`src/rtl/prs_tx_feeder.sv`:
```
// prs_tx_feeder
//
// Event-counting data source for the SPI slave TX path. Four asynchronous
// event lines are synchronized and rising-edge counted. The SPI slave's
// received 2-bit command selects which counter is reported. On a TX request
// the selected counter is snapshotted into a frame of the form
// {sel[1:0], seq[1:0], cnt[sel]}, presented with a valid flag, and the
// snapshotted counter and its overflow flag are cleared.
//
// Optional build macro:
//   PRS_FEEDER_SAT_EN - counters saturate at all-ones instead of wrapping.
//                       Either way, o_ovf is set when a counter would pass
//                       all-ones.
//
// Parameters:
//   CNT_BITS     width of each event counter (frame is CNT_BITS+4 wide)
//   SYNC_STAGES  synchronizer depth for i_evt and i_rx_valid (must be >= 2)
//
// Ports:
//   i_clk       system clock (same clock as the SPI slave FSM)
//   i_rst       asynchronous active-high reset
//   i_evt       asynchronous event inputs, one per channel
//   i_tx_req    TX data request from the slave
//   o_tx_word   frame to the slave
//   o_tx_valid  frame valid to the slave
//   i_rx_cmd    received channel command (SCK domain, stable when sampled)
//   i_rx_valid  received command valid (SCK domain)
//   o_sel       currently selected channel
//   o_ovf       per-channel sticky overflow flags

module prs_tx_feeder #(
  parameter int CNT_BITS    = 12,
  parameter int SYNC_STAGES = 2
) (
  input  logic                  i_clk,
  input  logic                  i_rst,
  input  logic [3:0]            i_evt,
  input  logic                  i_tx_req,
  output logic [CNT_BITS+3:0]   o_tx_word,
  output logic                  o_tx_valid,
  input  logic [1:0]            i_rx_cmd,
  input  logic                  i_rx_valid,
  output logic [1:0]            o_sel,
  output logic [3:0]            o_ovf
);

  localparam logic [1:0] IDLE = 2'd0;
  localparam logic [1:0] LOAD = 2'd1;
  localparam logic [1:0] HOLD = 2'd2;

  logic [3:0]            evt_sync [SYNC_STAGES];
  logic [3:0]            evt_prev;
  logic [3:0]            evt_rise;
  logic [SYNC_STAGES-1:0] rxv_sync;
  logic                  rxv_prev;
  logic                  rxv_rise;

  logic [CNT_BITS-1:0]   cnt [4];
  logic [3:0]            ovf;
  logic [1:0]            sel;
  logic [1:0]            seq;
  logic [1:0]            state;
  logic                  snap;

  // Event synchronizers plus one extra flop for rising-edge detection.
  always_ff @(posedge i_clk or posedge i_rst) begin
    if (i_rst) begin
      for (int s = 0; s < SYNC_STAGES; s++) evt_sync[s] <= '0;
      evt_prev <= '0;
    end else begin
      evt_sync[0] <= i_evt;
      for (int s = 1; s < SYNC_STAGES; s++) evt_sync[s] <= evt_sync[s-1];
      evt_prev <= evt_sync[SYNC_STAGES-1];
    end
  end

  assign evt_rise = evt_sync[SYNC_STAGES-1] & ~evt_prev;

  // The command valid crosses from the SCK domain the same way. The command
  // bits themselves are sampled unsynchronized: the SCK period is slow enough
  // that they have been stable for several cycles by the time the
  // synchronized valid edge appears.
  always_ff @(posedge i_clk or posedge i_rst) begin
    if (i_rst) begin
      rxv_sync <= '0;
      rxv_prev <= 1'b0;
      sel      <= 2'd0;
    end else begin
      rxv_sync <= {rxv_sync[SYNC_STAGES-2:0], i_rx_valid};
      rxv_prev <= rxv_sync[SYNC_STAGES-1];
      if (rxv_rise) sel <= i_rx_cmd;
    end
  end

  assign rxv_rise = rxv_sync[SYNC_STAGES-1] & ~rxv_prev;

  // Snapshot happens on the LOAD cycle only if the request is still held.
  assign snap = (state == LOAD) && i_tx_req;

  // Counters. On the snapshot cycle the selected counter restarts from the
  // concurrent edge (if any), so an edge coinciding with the snapshot lands
  // in the next frame rather than being lost.
  always_ff @(posedge i_clk or posedge i_rst) begin
    if (i_rst) begin
      for (int n = 0; n < 4; n++) cnt[n] <= '0;
      ovf <= '0;
    end else begin
      for (int n = 0; n < 4; n++) begin
        if (snap && (sel == 2'(n))) begin
          cnt[n] <= evt_rise[n] ? CNT_BITS'(1) : '0;
          ovf[n] <= 1'b0;
        end else if (evt_rise[n]) begin
          if (cnt[n] == '1) begin
            ovf[n] <= 1'b1;
`ifdef PRS_FEEDER_SAT_EN
            cnt[n] <= cnt[n];
`else
            cnt[n] <= '0;
`endif
          end else begin
            cnt[n] <= cnt[n] + 1'b1;
          end
        end
      end
    end
  end

  // Request FSM and frame register. The valid flag is registered from the
  // state, so it rises one cycle after entering HOLD (frame already stable)
  // and falls one cycle after the FSM leaves HOLD.
  always_ff @(posedge i_clk or posedge i_rst) begin
    if (i_rst) begin
      state      <= IDLE;
      seq        <= 2'd0;
      o_tx_word  <= '0;
      o_tx_valid <= 1'b0;
    end else begin
      o_tx_valid <= (state == HOLD);
      case (state)
        IDLE: begin
          if (i_tx_req) state <= LOAD;
        end
        LOAD: begin
          if (i_tx_req) begin
            o_tx_word <= {sel, seq, cnt[sel]};
            seq       <= seq + 1'b1;
            state     <= HOLD;
          end else begin
            state <= IDLE;
          end
        end
        HOLD: begin
          if (!i_tx_req) state <= IDLE;
        end
        default: state <= IDLE;
      endcase
    end
  end

  assign o_sel = sel;
  assign o_ovf = ovf;

endmodule

```
`config.mk`:
```
export PLATFORM = asap7
export DESIGN_NAME = prs_tx_feeder
export DESIGN_NICKNAME = d
export VERILOG_FILES = /design/src/rtl/prs_tx_feeder.sv
export SDC_FILE = /design/constraint.sdc
export NUM_CORES = 1
export LEC_CHECK = 0
export BUFFER_PORTS_ARGS = -buffer_cell BUFx3_ASAP7_75t_R
export CORE_MARGIN = 1
export CORE_UTILIZATION = 54
export CORNER = TC
export DETAILED_ROUTE_END_ITERATION = 10
export PLACE_DENSITY = 0.79
export SLEW_MARGIN = 20
export SYNTH_ARGS = -nofsm -noshare
export SYNTH_HDL_FRONTEND = slang
export SYNTH_SLANG_ARGS = --single-unit
```
`constraint.sdc`:
```
# times in ps, capacitances in fF
create_clock -name i_clk -period 400 [get_ports i_clk]
set_clock_uncertainty 5 [all_clocks]
set_input_delay 20 -clock i_clk [delete_from_list [all_inputs] [get_ports i_clk]]
set_output_delay 20 -clock i_clk [all_outputs]
set_load 0.5 [all_outputs]
```
# Word-level counts from Yosys, hierarchy flattened
# Index checks and enable logic that the tools add are counted.
# Widths: inputs -> output; s select.
[word_totals]
ff_bits = 90
input_bits = 10
output_inout_bits = 23
wordCells = 96
[op_classes]
addsub = 5
n_lt_le_gt_ge = 1
eq_ne = 11
n_mux = 35
bitwise = 5
reduce_logical = 21
[op_table]
columns = ["op", "count"]
rows = [
  ["$mux 12", 14],
  ["$add 12x1->12 const B", 4],
  ["$eq 12x12->1 const B", 4],
  ["$bmux 12 s2", 1],
  ["$mux 1", 16],
  ["$reduce_bool 2->1", 8],
  ["$reduce_and 2->1", 6],
  ["$eq 2x2->1 const B", 3],
  ["$mux 2", 3],
  ["$pmux 2 s3", 1],
  ["$logic_and 1x1->1", 5],
  ["$and 4x4->4", 1],
  ["$eq 2x1->1 const B", 2],
  ["$logic_not 2->1", 2],
  ["$ne 2x2->1 const B", 2],
  ["$not 4->4", 1],
  ["$ge 3x3->1 const B", 1],
  ["$not 2->3", 1],
  ["$add 2x1->2 const B", 1],
  ["$and 1x1->1", 1],
  ["$not 1->1", 1],
]

# Logic depth before layout (Yosys ltp)
# Gate-level depths: netlist (run 1).
[depth]
depth_word = 5
ltp_mapped = 6
depth_no_buf = 4

# Worst setup path before layout (run 1)
# OpenSTA, ideal clock, no wires.
[synth_path]
path_type = "register to register"
startpoint = "register cnt[36] (netlist name)"
endpoint = "register ovf[0], in the netlist o_ovf[0]"
arrival_ps = 251.0
required_time_ps = 369.7
path_slack_ps = 118.7
stages_incl_launch_ff = 5
path_cell_list = "DFFASRHQNx1 OR4x2 OR5x1 OR4x1 AOI21x1"
[synth_between]
elab_chain_len = 3
[synth_lines]
columns = ["item", "line", "rtl"]
rows = [
  ["from (decl)", "58", "logic [CNT_BITS-1:0] cnt [4];"],
  ["from (signal, indexed assignment)", "110", "cnt[n] <= evt_rise[n] ? CNT_BITS'(1) : '0;"],
  ["from (signal, indexed assignment)", "121", "cnt[n] <= cnt[n] + 1'b1;"],
  ["$eq 12x12->1", "113", "if (cnt[n] == '1) begin"],
  ["$reduce_bool 2->1 (no source line)", "n/a", ""],
  ["$reduce_and 2->1 (no source line)", "n/a", ""],
  ["to (signal assigned)", "106", "ovf <= '0;"],
  ["to (signal, indexed assignment)", "111", "ovf[n] <= 1'b0;"],
  ["to (signal, indexed assignment)", "114", "ovf[n] <= 1'b1;"],
  ["to (decl)", "59", "logic [3:0] ovf;"],
]
# No other way between the ends.
# A chain may end at the register's enable or synchronous reset.

# Final worst setup path (run 1)
[layout_path]
startpoint = "register sel[0], in the netlist o_sel[0]"
endpoint = "register cnt[14] (netlist name)"
[layout_between]
elab_chain_len = 3
[layout_lines]
columns = ["item", "line", "rtl"]
rows = [
  ["from (decl)", "60", "logic [1:0] sel;"],
  ["from (signal assigned)", "91", "if (rxv_rise) sel <= i_rx_cmd;"],
  ["$eq 2x2->1 *", "109", "if (snap && (sel == 2'(n))) begin"],
  ["$logic_and 1x1->1 *", "109", ""],
  ["$mux 12 / $reduce_bool 2->1 (equally long branches)", "n/a", ""],
]
# Mark *: on every way between the ends. The rest lies on a longest branch, timed or not.

==> impl_metrics.xml, run 1 <==
<?xml version="1.0" encoding="UTF-8"?>
<metrics>
  <group name="outcome">
    <metric name="outcome" unit="">finished, final reports clean</metric>
  </group>
  <group name="worst_setup_path">
    <metric name="critPathKind" unit="">reg -&gt; reg</metric>
    <metric name="worstPathArrival" unit="ps">381</metric>
    <metric name="endpoint_kind" unit="">flip-flop</metric>
    <metric name="reg2reg_setup_slack" unit="ps">73</metric>
    <metric name="timing.critical_path.fanout_max" unit="">16</metric>
    <metric name="data_required_critical_path" unit="ps">454</metric>
    <metric name="cp-start-kind" unit="">flip-flop</metric>
  </group>
  <group name="sta">
    <metric name="clock.fmax" unit="MHz">3060</metric>
    <metric name="slew_headroom" unit="">0.468</metric>
    <metric name="timing.final.crit_share" unit="">0.817</metric>
    <metric name="minimum_clock_period" unit="ps">327</metric>
    <metric name="worst_pin_slew" unit="ps">170</metric>
    <metric name="timing.final.hold_violations" unit="">0</metric>
    <metric name="rsz0062_at_grt" unit="">false</metric>
    <metric name="setup-tns-final" unit="ps">0</metric>
    <metric name="report.final.slew_viol_count" unit="">0</metric>
    <metric name="setup_violations" unit="">0</metric>
  </group>
  <group name="drt">
    <metric name="wire_per_inst" unit="um">1.88</metric>
    <metric name="drt_first_iter_violations" unit="">138</metric>
    <metric name="routed_wl" unit="um">1230</metric>
    <metric name="first_pass_iteration_count_of_the_detailed_router" unit="">4</metric>
    <metric name="total_vias_in_the_final_route" unit="">4479</metric>
    <metric name="post-route-drc-count" unit="">0</metric>
    <metric name="drt_via_density" unit="">6.88</metric>
    <metric name="ant_nets" unit="">0</metric>
  </group>
  <group name="grt">
    <metric name="final_global_route_overflow_total" unit="">0</metric>
    <metric name="grt_pass1_vias" unit="">4085</metric>
    <metric name="global_route.usage.total" unit="">0.0948</metric>
    <metric name="grt_pass1_wl" unit="um">2030</metric>
    <metric name="grt_start_max_net_pins" unit="">56</metric>
  </group>
  <group name="final_layout">
    <metric name="n_fill_cell" unit="">635</metric>
    <metric name="n_antenna_cell" unit="">0</metric>
    <metric name="syn2layout_area_growth" unit="%">19.1</metric>
    <metric name="mostFrequentLayoutCells" unit="">90 x DFFASRHQNx1, 90 x TIEHIx1, 49 x INVx1</metric>
    <metric name="post_route_cells_drive_above_1_share" unit="">0.313</metric>
    <metric name="multi_input_comb_area" unit="um^2">27.8</metric>
    <metric name="seqCellArea" unit="um^2">34.1</metric>
    <metric name="nets" unit="">577</metric>
    <metric name="layout.cell_area.non_filler" unit="um^2">77.7</metric>
  </group>
  <group name="placement">
    <metric name="place_congestion" unit="">0.572</metric>
    <metric name="io_buffer_count" unit="">32</metric>
    <metric name="dp_hpwl" unit="um">896</metric>
    <metric name="post_dp_cell_area" unit="um^2">73.7</metric>
  </group>
  <group name="clock_network">
    <metric name="clk_latency" unit="ps">65</metric>
    <metric name="cts.sink_count" unit="">90</metric>
    <metric name="clock_tree.root_cell" unit="">BUFx4</metric>
    <metric name="post_cts_resized" unit="">0</metric>
    <metric name="cts_setup_buffers" unit="">0</metric>
    <metric name="worst_setup_hold_path_clk_slew" unit="ps">24</metric>
    <metric name="cts_hold_buf" unit="">28</metric>
    <metric name="cts_inserted_buffers" unit="">9</metric>
    <metric name="cts_tree" unit="">built</metric>
    <metric name="clockBufferDepth" unit="">2</metric>
    <metric name="cts.htree.levels" unit="">3</metric>
  </group>
  <group name="synthesis">
    <metric name="synth.yosys.seq_area_share" unit="">0.523</metric>
    <metric name="yosys_register_bits" unit="">90</metric>
    <metric name="synth_cells" unit="">417</metric>
    <metric name="synth_warnings" unit="">1</metric>
    <metric name="syn-cell-area" unit="um^2">65.3</metric>
    <metric name="postSynthAreaPerCell" unit="um^2">0.157</metric>
    <metric name="netlist-cell-type-count" unit="">31</metric>
  </group>
  <group name="die">
    <metric name="floorplan.core_area" unit="um^2">118</metric>
    <metric name="fp.dieH" unit="um">13.0</metric>
    <metric name="effective_utilization_at_floorplan" unit="">0.551</metric>
    <metric name="die_width" unit="um">13.0</metric>
    <metric name="top_level_port_count" unit="">33</metric>
    <metric name="floorplan.die_area" unit="um^2">169</metric>
    <metric name="row_count" unit="">40</metric>
  </group>
  <group name="power">
    <metric name="report.power.total" unit="uW">795</metric>
    <metric name="total_leakage_power" unit="uW">0.0507</metric>
    <metric name="power_per_cell_area" unit="nW/um^2">10200</metric>
    <metric name="max-vdd-ir-drop" unit="mV">6.82</metric>
  </group>
  <group name="flow_run">
    <metric name="max_cap_viol_count" unit="">0</metric>
  </group>
  <group name="min_path">
    <metric name="hold_path.class" unit="">in -&gt; reg</metric>
  </group>
</metrics>
## metrics by stage
| step | util | setup WS, ps | std cells | hold WS, ps |
|---|---|---|---|---|
| finish | 0.656 | 73.0 | 651 | 7.59 |
| global placement | 0.623 | 94.6 | 608 | 19.0 |
| global route | 0.656 | 67.0 | 651 | 2.30 |
| CTS | 0.656 | 79.5 | 651 | 4.43 |
| floorplan | - | 119 | 506 | 4.62 |
| detailed placement | 0.623 | 82.2 | 608 | 19.1 |
## layer usage
metal | track usage | vias to the layer above | wire, um
M1 | - | 1655 | -
M2 | 0.228 | 2500 | 453
M3 | 0.184 | 291 | 612
M4 | 0.0242 | 33 | 126
M5 | 0.0326 | 0 | 33
M6 | 0 | 0 | 0
M7 | 0 | - | 0
## critical path: stages (launching register included)
cell and delay, ps:
DFFASRHQNx1 108, INVx1 75, OR3x1 73, OA211x2 56
## final cells by class
cell class | count | area share
clock buffer | 15 | 0.0251
inverter | 50 | 0.0285
multi-input combinational | 261 | 0.358
sequential | 90 | 0.439
tap | 80 | 0.0300
tie | 90 | 0.0507
timing repair buffer | 65 | 0.0687
## flip-flops by register name, summed over array words and instances, names as in the netlist
register and cells:
seq 2, rxv_sync 2, o_sel 2, cnt 48
state 2, evt_prev 4, rxv_prev 1, o_tx_valid 1
o_tx_word 16, evt_sync 8, o_ovf 4
## cells in the mapped netlist
| library cell | instances | share of area |
|---|---|---|
| XNOR2x2 | 5 | 0.012 |
| NOR3x1 | 4 | 0.0098 |
| NAND2x1 | 17 | 0.023 |
| AOI21x1 | 15 | 0.027 |
| AND3x2 | 1 | 0.0016 |
| BUFx2 | 14 | 0.016 |
| AND4x1 | 8 | 0.013 |
| OR4x2 | 2 | 0.0036 |
| OR3x1 | 37 | 0.050 |
| XOR2x2 | 14 | 0.034 |
| OA211x2 | 20 | 0.036 |
| AND5x1 | 1 | 0.0018 |
| AND2x2 | 19 | 0.025 |
| AOI22x1 | 1 | 0.0022 |
| AOI221x1 | 1 | 0.0031 |
| OA22x2 | 6 | 0.013 |
| OR2x2 | 16 | 0.021 |
| AO21x1 | 3 | 0.0040 |
| AO31x2 | 1 | 0.0036 |
| AND3x1 | 20 | 0.027 |
| AO32x1 | 1 | 0.0018 |
| BUFx3 | 1 | 0.0013 |
| TIEHIx1 | 1 | 0.00067 |
| OAI21x1 | 21 | 0.038 |
| DFFASRHQNx1 | 90 | 0.52 |
| NOR2x1 | 9 | 0.012 |
| OR4x1 | 16 | 0.025 |
| OR5x1 | 8 | 0.014 |
| INVx1 | 50 | 0.034 |
| OA21x2 | 14 | 0.022 |
| AOI211x1 | 1 | 0.0027 |
## path summary, 6_finish.rpt
path / depth (start not counted) / start / endpoint
setup / recovery: 3 / o_sel[0] / cnt[14]
hold / removal: 4 / i_rx_cmd[0] / o_sel[0]
setup reg to reg: 3 / o_sel[0] / cnt[14]
hold reg to reg: 1 / evt_sync[4] / evt_sync[0]
max in group asynchronous: 5 / i_rst / o_tx_word[13]
min in group asynchronous: 4 / i_rst / evt_sync[0]
## kinds of logic after synthesis
family | after synthesis | share of synthesized area
and+or+nand+nor | 158 | 0.227
DFF | 90 | 0.523
AOI/OAI and AO/OA | 84 | 0.153
buffers and inverters | 65 | 0.0505
xor gates and xnor gates | 19 | 0.0467
other | 1 | 0.000670
## power breakdown
group | internal, uW | switching (uW)
logic | 142 | 92.3
clock network | 90.8 | 83.5
registers | 304 | 82.1
Note: power is estimated with default switching activity, not from simulation.
==> run 2: changes to the inputs <==
Settings changed: PLACE_DENSITY 0.79 to 0.82.
Clock period 400 ps to 300 ps, I/O delays scaled along.
==> run 2 against run 1 <==
Wire length up 2.0%. Clock power up 33%. Combinational power up 63%. Global-route usage about the same. Fmax up 18%. First-iteration DRC count up 6.5%. Largest power group unchanged. Highest routed layer unchanged.
==> impl_metrics.xml, run 2 (same netlist as run 1, synthesis figures left out) <==
<?xml version="1.0" encoding="UTF-8"?>
<metrics>
  <group name="outcome">
    <metric name="outcome" unit="">finished, final reports clean</metric>
  </group>
  <group name="clock_network">
    <metric name="clk_latency" unit="ps">66</metric>
    <metric name="clockBufferDepth" unit="">2</metric>
    <metric name="cts_inserted_buffers" unit="">9</metric>
    <metric name="cts.sink_count" unit="">90</metric>
    <metric name="cts_tree" unit="">built</metric>
    <metric name="post_cts_resized" unit="">0</metric>
    <metric name="worst_setup_hold_path_clk_slew" unit="ps">28</metric>
    <metric name="cts.htree.levels" unit="">3</metric>
    <metric name="clock_tree.root_cell" unit="">BUFx4</metric>
  </group>
  <group name="final_layout">
    <metric name="syn2layout_area_growth" unit="%">22.2</metric>
    <metric name="mostFrequentLayoutCells" unit="">90 x DFFASRHQNx1, 90 x TIEHIx1, 55 x BUFx3</metric>
    <metric name="layout.cell_area.non_filler" unit="um^2">79.8</metric>
    <metric name="n_antenna_cell" unit="">0</metric>
    <metric name="layout_top_registers" unit="">cnt: 48 flops, o_tx_word: 16 flops, evt_sync: 8 flops</metric>
    <metric name="n_fill_cell" unit="">601</metric>
    <metric name="final_core_utilization" unit="">0.674</metric>
    <metric name="largest_register_ff_count" unit="">48</metric>
    <metric name="nets" unit="">600</metric>
    <metric name="post_route_cells_drive_above_1_share" unit="">0.341</metric>
    <metric name="largest-register" unit="">cnt</metric>
  </group>
  <group name="drt">
    <metric name="drt_first_iter_violations" unit="">147</metric>
    <metric name="first_pass_iteration_count_of_the_detailed_router" unit="">4</metric>
    <metric name="ant_nets" unit="">0</metric>
    <metric name="wire_per_inst" unit="um">1.85</metric>
    <metric name="drt_via_density" unit="">6.77</metric>
    <metric name="total_vias_in_the_final_route" unit="">4567</metric>
    <metric name="post-route-drc-count" unit="">0</metric>
    <metric name="routed_wl" unit="um">1250</metric>
  </group>
  <group name="worst_setup_path">
    <metric name="cp-start-kind" unit="">flip-flop</metric>
    <metric name="cell_count_of_the_worst_reg_to_reg_path" unit="">4</metric>
    <metric name="crit_start" unit="">cnt[38]</metric>
    <metric name="data_required_critical_path" unit="ps">341</metric>
    <metric name="reg2reg_setup_slack" unit="ps">22</metric>
    <metric name="critPathKind" unit="">reg -&gt; reg</metric>
    <metric name="timing.rr.end" unit="">o_ovf[0]</metric>
    <metric name="worstPathArrival" unit="ps">319</metric>
    <metric name="endpoint_kind" unit="">flip-flop</metric>
    <metric name="setup.worst_path.end" unit="">o_ovf[0]</metric>
    <metric name="worstReg2RegStart" unit="">cnt[38]</metric>
    <metric name="timing.critical_path.fanout_max" unit="">8</metric>
  </group>
  <group name="sta">
    <metric name="report.final.slew_viol_count" unit="">0</metric>
    <metric name="setup-tns-final" unit="ps">0</metric>
    <metric name="slew_headroom" unit="">0.554</metric>
    <metric name="setup_violations" unit="">0</metric>
    <metric name="minimum_clock_period" unit="ps">278</metric>
    <metric name="timing.final.crit_share" unit="">0.926</metric>
    <metric name="clock.fmax" unit="MHz">3600</metric>
    <metric name="timing.final.hold_violations" unit="">0</metric>
    <metric name="worst_pin_slew" unit="ps">143</metric>
    <metric name="rsz0062_at_grt" unit="">false</metric>
    <metric name="timing.final.ws_setup" unit="ps">22.1</metric>
  </group>
  <group name="die">
    <metric name="floorplan.die_area" unit="um^2">169</metric>
    <metric name="top_level_port_count" unit="">33</metric>
    <metric name="effective_utilization_at_floorplan" unit="">0.551</metric>
    <metric name="die_width" unit="um">13.0</metric>
    <metric name="row_count" unit="">40</metric>
    <metric name="floorplan.core_area" unit="um^2">118</metric>
    <metric name="fp.dieH" unit="um">13.0</metric>
  </group>
  <group name="power">
    <metric name="max-vdd-ir-drop" unit="mV">7.72</metric>
    <metric name="total_leakage_power" unit="uW">0.0540</metric>
    <metric name="report.power.total" unit="uW">1090</metric>
    <metric name="power_per_cell_area" unit="nW/um^2">13700</metric>
  </group>
  <group name="grt">
    <metric name="global_route.usage.total" unit="">0.0952</metric>
    <metric name="grt_pass1_wl" unit="um">2040</metric>
    <metric name="grt_pass1_vias" unit="">4154</metric>
    <metric name="final_global_route_overflow_total" unit="">0</metric>
    <metric name="grt_start_max_net_pins" unit="">49</metric>
  </group>
  <group name="placement">
    <metric name="dp_hpwl" unit="um">925</metric>
    <metric name="dp_worst_setup_slack" unit="ps">20.7</metric>
    <metric name="io_buffer_count" unit="">32</metric>
    <metric name="post_dp_cell_area" unit="um^2">75.6</metric>
    <metric name="place_congestion" unit="">0.575</metric>
  </group>
  <group name="flow_run">
    <metric name="max_cap_viol_count" unit="">0</metric>
  </group>
  <group name="min_path">
    <metric name="min-delay-start" unit="">i_rx_valid</metric>
    <metric name="hold_path.class" unit="">in -&gt; reg</metric>
  </group>
</metrics>
-- run 2: worst min path at each step --
stage	endpoint	slack [ps]	cells after the start
2_1_floorplan	evt_sync[4]	-0.4	0
3_3_place_gp	evt_sync[4]	14	1
3_5_place_dp	evt_sync[4]	14	1
4_1_cts	evt_sync[5]	0.7	4
5_1_grt	rxv_sync[0]	2	5
6_report	rxv_sync[0]	7	5
-- run 2: layout make-up --
cell class	count	area, um^2	area share
timing repair buffer	88	7.42	0.0930
clock inverter	2	0.175	0.00219
tie	90	3.94	0.0493
inverter	50	2.22	0.0278
clock buffer	14	1.78	0.0223
sequential	90	34.1	0.428
multi-input combinational	261	27.8	0.349
tap	80	2.33	0.0292
-- run 2: stage by stage --
| stage | cells | hold WS (ps) |
|---|---|---|
| floorplan | 506 | -0.376 |
| global route | 675 | 1.86 |
| detailed placement | 628 | 14.1 |
| global placement | 628 | 14.1 |
| finish | 675 | 7.05 |
| CTS | 674 | 0.663 |
-- run 2: per-layer routing --
metal / wire length [um] / vias up / track usage
M7: 0 / - / 0
M6: 0 / 0 / 0
M5: 26 / 0 / 0.0309
M4: 132 / 23 / 0.0235
M3: 653 / 304 / 0.195
M2: 438 / 2538 / 0.219
M1: - / 1702 / -
-- run 2: repair_timing --
item,4_1_cts,5_1_grt
hold buffers,30,1
setup buffers,0,0
endpoints found under the hold margin,51,7
endpoints found under the setup margin,0,0
-- run 2: power by group --
part           leakage [uW]  total, uW  switching [uW]  internal [uW]
registers            0.0149        479            73.6            405
clock network       0.00251        231             118            114
logic                0.0366        382             164            218
-- run 2: critical path: stages (launching register included) --
cell	delay, ps
DFFASRHQNx1	64
OR4x2	61
OR5x1	65
OR4x1	48
AOI21x1	14
==> run 3: changes to the inputs <==
Settings changed: ABC_AREA from default to 1.
==> run 3 against run 2 <==
Sequential share of layout area is 2.7 points lower. Non-clock buffer count down 15. Worst setup slack lost 11 ps. Global-route usage about the same. Synthesized cell count up 22%. Die area rose by 7.5%. Hold slack lost 5.8 ps. Clock-buffer cell count unchanged. Critical endpoint is now cnt[6]. Largest power group unchanged. Highest routed layer unchanged.
==> impl_metrics.xml, run 3 <==
<?xml version="1.0" encoding="UTF-8"?>
<metrics>
  <group name="drt">
    <metric name="drt_via_density" unit="">6.31</metric>
    <metric name="wl_m4" unit="um">103</metric>
    <metric name="routed_wl" unit="um">1330</metric>
    <metric name="ant_nets" unit="">0</metric>
    <metric name="routedLengthm2" unit="um">502</metric>
    <metric name="wire_per_inst" unit="um">1.73</metric>
    <metric name="total_vias_in_the_final_route" unit="">4836</metric>
    <metric name="wl_m3" unit="um">689</metric>
    <metric name="drt_first_iter_violations" unit="">115</metric>
    <metric name="post-route-drc-count" unit="">0</metric>
    <metric name="first_pass_iteration_count_of_the_detailed_router" unit="">4</metric>
  </group>
  <group name="worst_setup_path">
    <metric name="reg2reg_setup_slack" unit="ps">12</metric>
    <metric name="critPathKind" unit="">reg -&gt; reg</metric>
    <metric name="worstPathArrival" unit="ps">332</metric>
    <metric name="cp-start-kind" unit="">flip-flop</metric>
    <metric name="data_required_critical_path" unit="ps">343</metric>
    <metric name="timing.critical_path.fanout_max" unit="">9</metric>
    <metric name="endpoint_kind" unit="">flip-flop</metric>
    <metric name="cell_count_of_the_worst_reg_to_reg_path" unit="">6</metric>
  </group>
  <group name="final_layout">
    <metric name="nets" unit="">687</metric>
    <metric name="layout_top_registers" unit="">cnt: 48 flops, o_tx_word: 16 flops, evt_sync: 8 flops</metric>
    <metric name="n_fill_cell" unit="">699</metric>
    <metric name="largest-register" unit="">cnt</metric>
    <metric name="largest_register_ff_count" unit="">48</metric>
    <metric name="post_route_cells_drive_above_1_share" unit="">0.248</metric>
    <metric name="final_core_utilization" unit="">0.658</metric>
    <metric name="syn2layout_area_growth" unit="%">19.7</metric>
    <metric name="mostFrequentLayoutCells" unit="">90 x DFFASRHQNx1, 90 x TIEHIx1, 86 x INVx1</metric>
    <metric name="n_antenna_cell" unit="">0</metric>
  </group>
  <group name="synthesis">
    <metric name="syn-cell-area" unit="um^2">71.1</metric>
    <metric name="netlist-cell-type-count" unit="">27</metric>
    <metric name="synth.yosys.seq_area_share" unit="">0.480</metric>
    <metric name="leading_cell_type_by_number_of_instances_after_synthesis" unit="">DFFASRHQNx1</metric>
    <metric name="synth.cells.most_frequent" unit="">90 x DFFASRHQNx1, 87 x INVx1, 58 x NOR2x1, 51 x NAND2x1, 34 x OA21x2</metric>
    <metric name="ys_top_cells_by_area" unit="">DFFASRHQNx1 48%, NOR2x1 7.1%, NAND2x1 6.3%</metric>
    <metric name="ys_async_rst_share" unit="">1.00</metric>
    <metric name="synth_flop_cell" unit="">DFFASRHQNx1</metric>
    <metric name="synth_top_area_share" unit="">0.480</metric>
    <metric name="postSynthAreaPerCell" unit="um^2">0.140</metric>
    <metric name="yosys_register_bits" unit="">90</metric>
    <metric name="synth_warnings" unit="">1</metric>
    <metric name="synth_cells" unit="">509</metric>
    <metric name="yosysTopAreaCell" unit="">DFFASRHQNx1</metric>
  </group>
  <group name="placement">
    <metric name="io_buffer_count" unit="">32</metric>
    <metric name="place_congestion" unit="">0.554</metric>
    <metric name="dp_hpwl" unit="um">1010</metric>
  </group>
  <group name="flow_run">
    <metric name="max_cap_viol_count" unit="">0</metric>
  </group>
  <group name="clock_network">
    <metric name="post_cts_resized" unit="">0</metric>
    <metric name="cts.sink_count" unit="">90</metric>
    <metric name="clockBufferDepth" unit="">2</metric>
    <metric name="clock_tree.root_cell" unit="">BUFx4</metric>
    <metric name="clk_latency" unit="ps">66</metric>
    <metric name="cts_setup_buffers" unit="">0</metric>
    <metric name="cts.htree.levels" unit="">3</metric>
    <metric name="cts_hold_buf" unit="">28</metric>
    <metric name="worst_setup_hold_path_clk_slew" unit="ps">26</metric>
    <metric name="cts_inserted_buffers" unit="">9</metric>
    <metric name="cts_tree" unit="">built</metric>
  </group>
  <group name="grt">
    <metric name="grt_start_max_net_pins" unit="">45</metric>
    <metric name="global_route.usage.total" unit="">0.0952</metric>
    <metric name="grt_pass1_wl" unit="um">2190</metric>
    <metric name="grt_pass1_vias" unit="">4580</metric>
    <metric name="final_global_route_overflow_total" unit="">0</metric>
  </group>
  <group name="sta">
    <metric name="timing.final.hold_violations" unit="">0</metric>
    <metric name="timing.final.crit_share" unit="">0.962</metric>
    <metric name="setup-tns-final" unit="ps">0</metric>
    <metric name="report.final.slew_viol_count" unit="">0</metric>
    <metric name="minimum_clock_period" unit="ps">288</metric>
    <metric name="worst_pin_slew" unit="ps">138</metric>
    <metric name="clock.fmax" unit="MHz">3470</metric>
    <metric name="slew_headroom" unit="">0.569</metric>
    <metric name="setup_violations" unit="">0</metric>
    <metric name="rsz0062_at_grt" unit="">false</metric>
  </group>
  <group name="die">
    <metric name="row_count" unit="">42</metric>
    <metric name="floorplan.core_area" unit="um^2">129</metric>
    <metric name="die_width" unit="um">13.5</metric>
    <metric name="floorplan.die_area" unit="um^2">181</metric>
    <metric name="effective_utilization_at_floorplan" unit="">0.550</metric>
    <metric name="top_level_port_count" unit="">33</metric>
    <metric name="fp.dieH" unit="um">13.5</metric>
  </group>
  <group name="outcome">
    <metric name="outcome" unit="">finished, final reports clean</metric>
  </group>
  <group name="power">
    <metric name="report.power.total" unit="uW">1130</metric>
    <metric name="max-vdd-ir-drop" unit="mV">4.58</metric>
    <metric name="power_per_cell_area" unit="nW/um^2">13200</metric>
    <metric name="total_leakage_power" unit="uW">0.0584</metric>
  </group>
  <group name="min_path">
    <metric name="hold_path.class" unit="">in -&gt; async</metric>
  </group>
</metrics>
run 3: cell count changes after synthesis, sizes merged, moves of 13 or more:
cell	previous run	this run
NOR2	9	66
INV	50	99
NAND2	17	57
AO21	3	33
OR3	37	11
OA21	14	34
OA211	20	2
OR4	18	1
AOI22	1	16
OR2	16	1
AOI21	15	28
XOR2	14	1
run 3: report_power, final:
part / switching, uW / internal (uW)
clock network: 117 / 113
logic: 195 / 182
registers: 95.7 / 423
run 3: layer usage:
layer,part of all wire,GRT usage,vias to the layer above
M1,-,-,1864
M2,0.38,0.217,2696
M3,0.52,0.200,241
M4,0.078,0.0194,35
M5,0.022,0.0289,0
M6,0,0,0
M7,0,0,-
run 3: critical path, stage by stage, from the launching register on:
cell and delay [ps]:
DFFASRHQNx1 87, NAND2x2 30, NOR2x2 35, NAND2x2 36, AOI21x1 30, AO21x1 34
NOR2x1 11
run 3: cell type report:
class,count,area [um^2],share of cell area
flip-flops and latches,90,34.1,0.401
multi-input cells,314,31.9,0.375
repair buffers,73,6.04,0.0710
tie cells,90,3.94,0.0463
clock inverters,2,0.175,0.00206
clock buffers,14,1.78,0.0209
inverters,99,4.65,0.0547
well taps,84,2.45,0.0288
run 3: final timing paths:
kind	start	to
hold / removal	i_rst	evt_sync[5]
min in group i_clk	i_tx_req	state[1]
setup / recovery	state[1]	cnt[6]
hold reg to reg	evt_sync[7]	evt_sync[3]
max in group asynchronous	i_rst	cnt[18]
setup reg to reg	state[1]	cnt[6]
run 3: through the flow:
step | std cells | worst slack (ps) | area (um^2) | hold slack, ps
final | 766 | 11.5 | 85.1 | 1.30
after global routing | 766 | 4.27 | 85.1 | 2.04
after CTS | 766 | 14.2 | 85.1 | 1.19
after detailed placement | 722 | 17.7 | 81.1 | 14.1
after global placement | 722 | 24.6 | 81.1 | 14.1
after floorplan | 598 | 15.1 | 75.0 | -0.376
run 3: cells by family (layout without fill, tap and decap cells):
kind of cell / Yosys count / in the layout / synth area share
simple gates: 188 / 188 / 0.255
compound gates: 124 / 124 / 0.190
buf+inv: 104 / 188 / 0.0702
flops: 90 / 90 / 0.480
xor+xnor: 2 / 2 / 0.00451
other cells: 1 / 90 / 0.000615
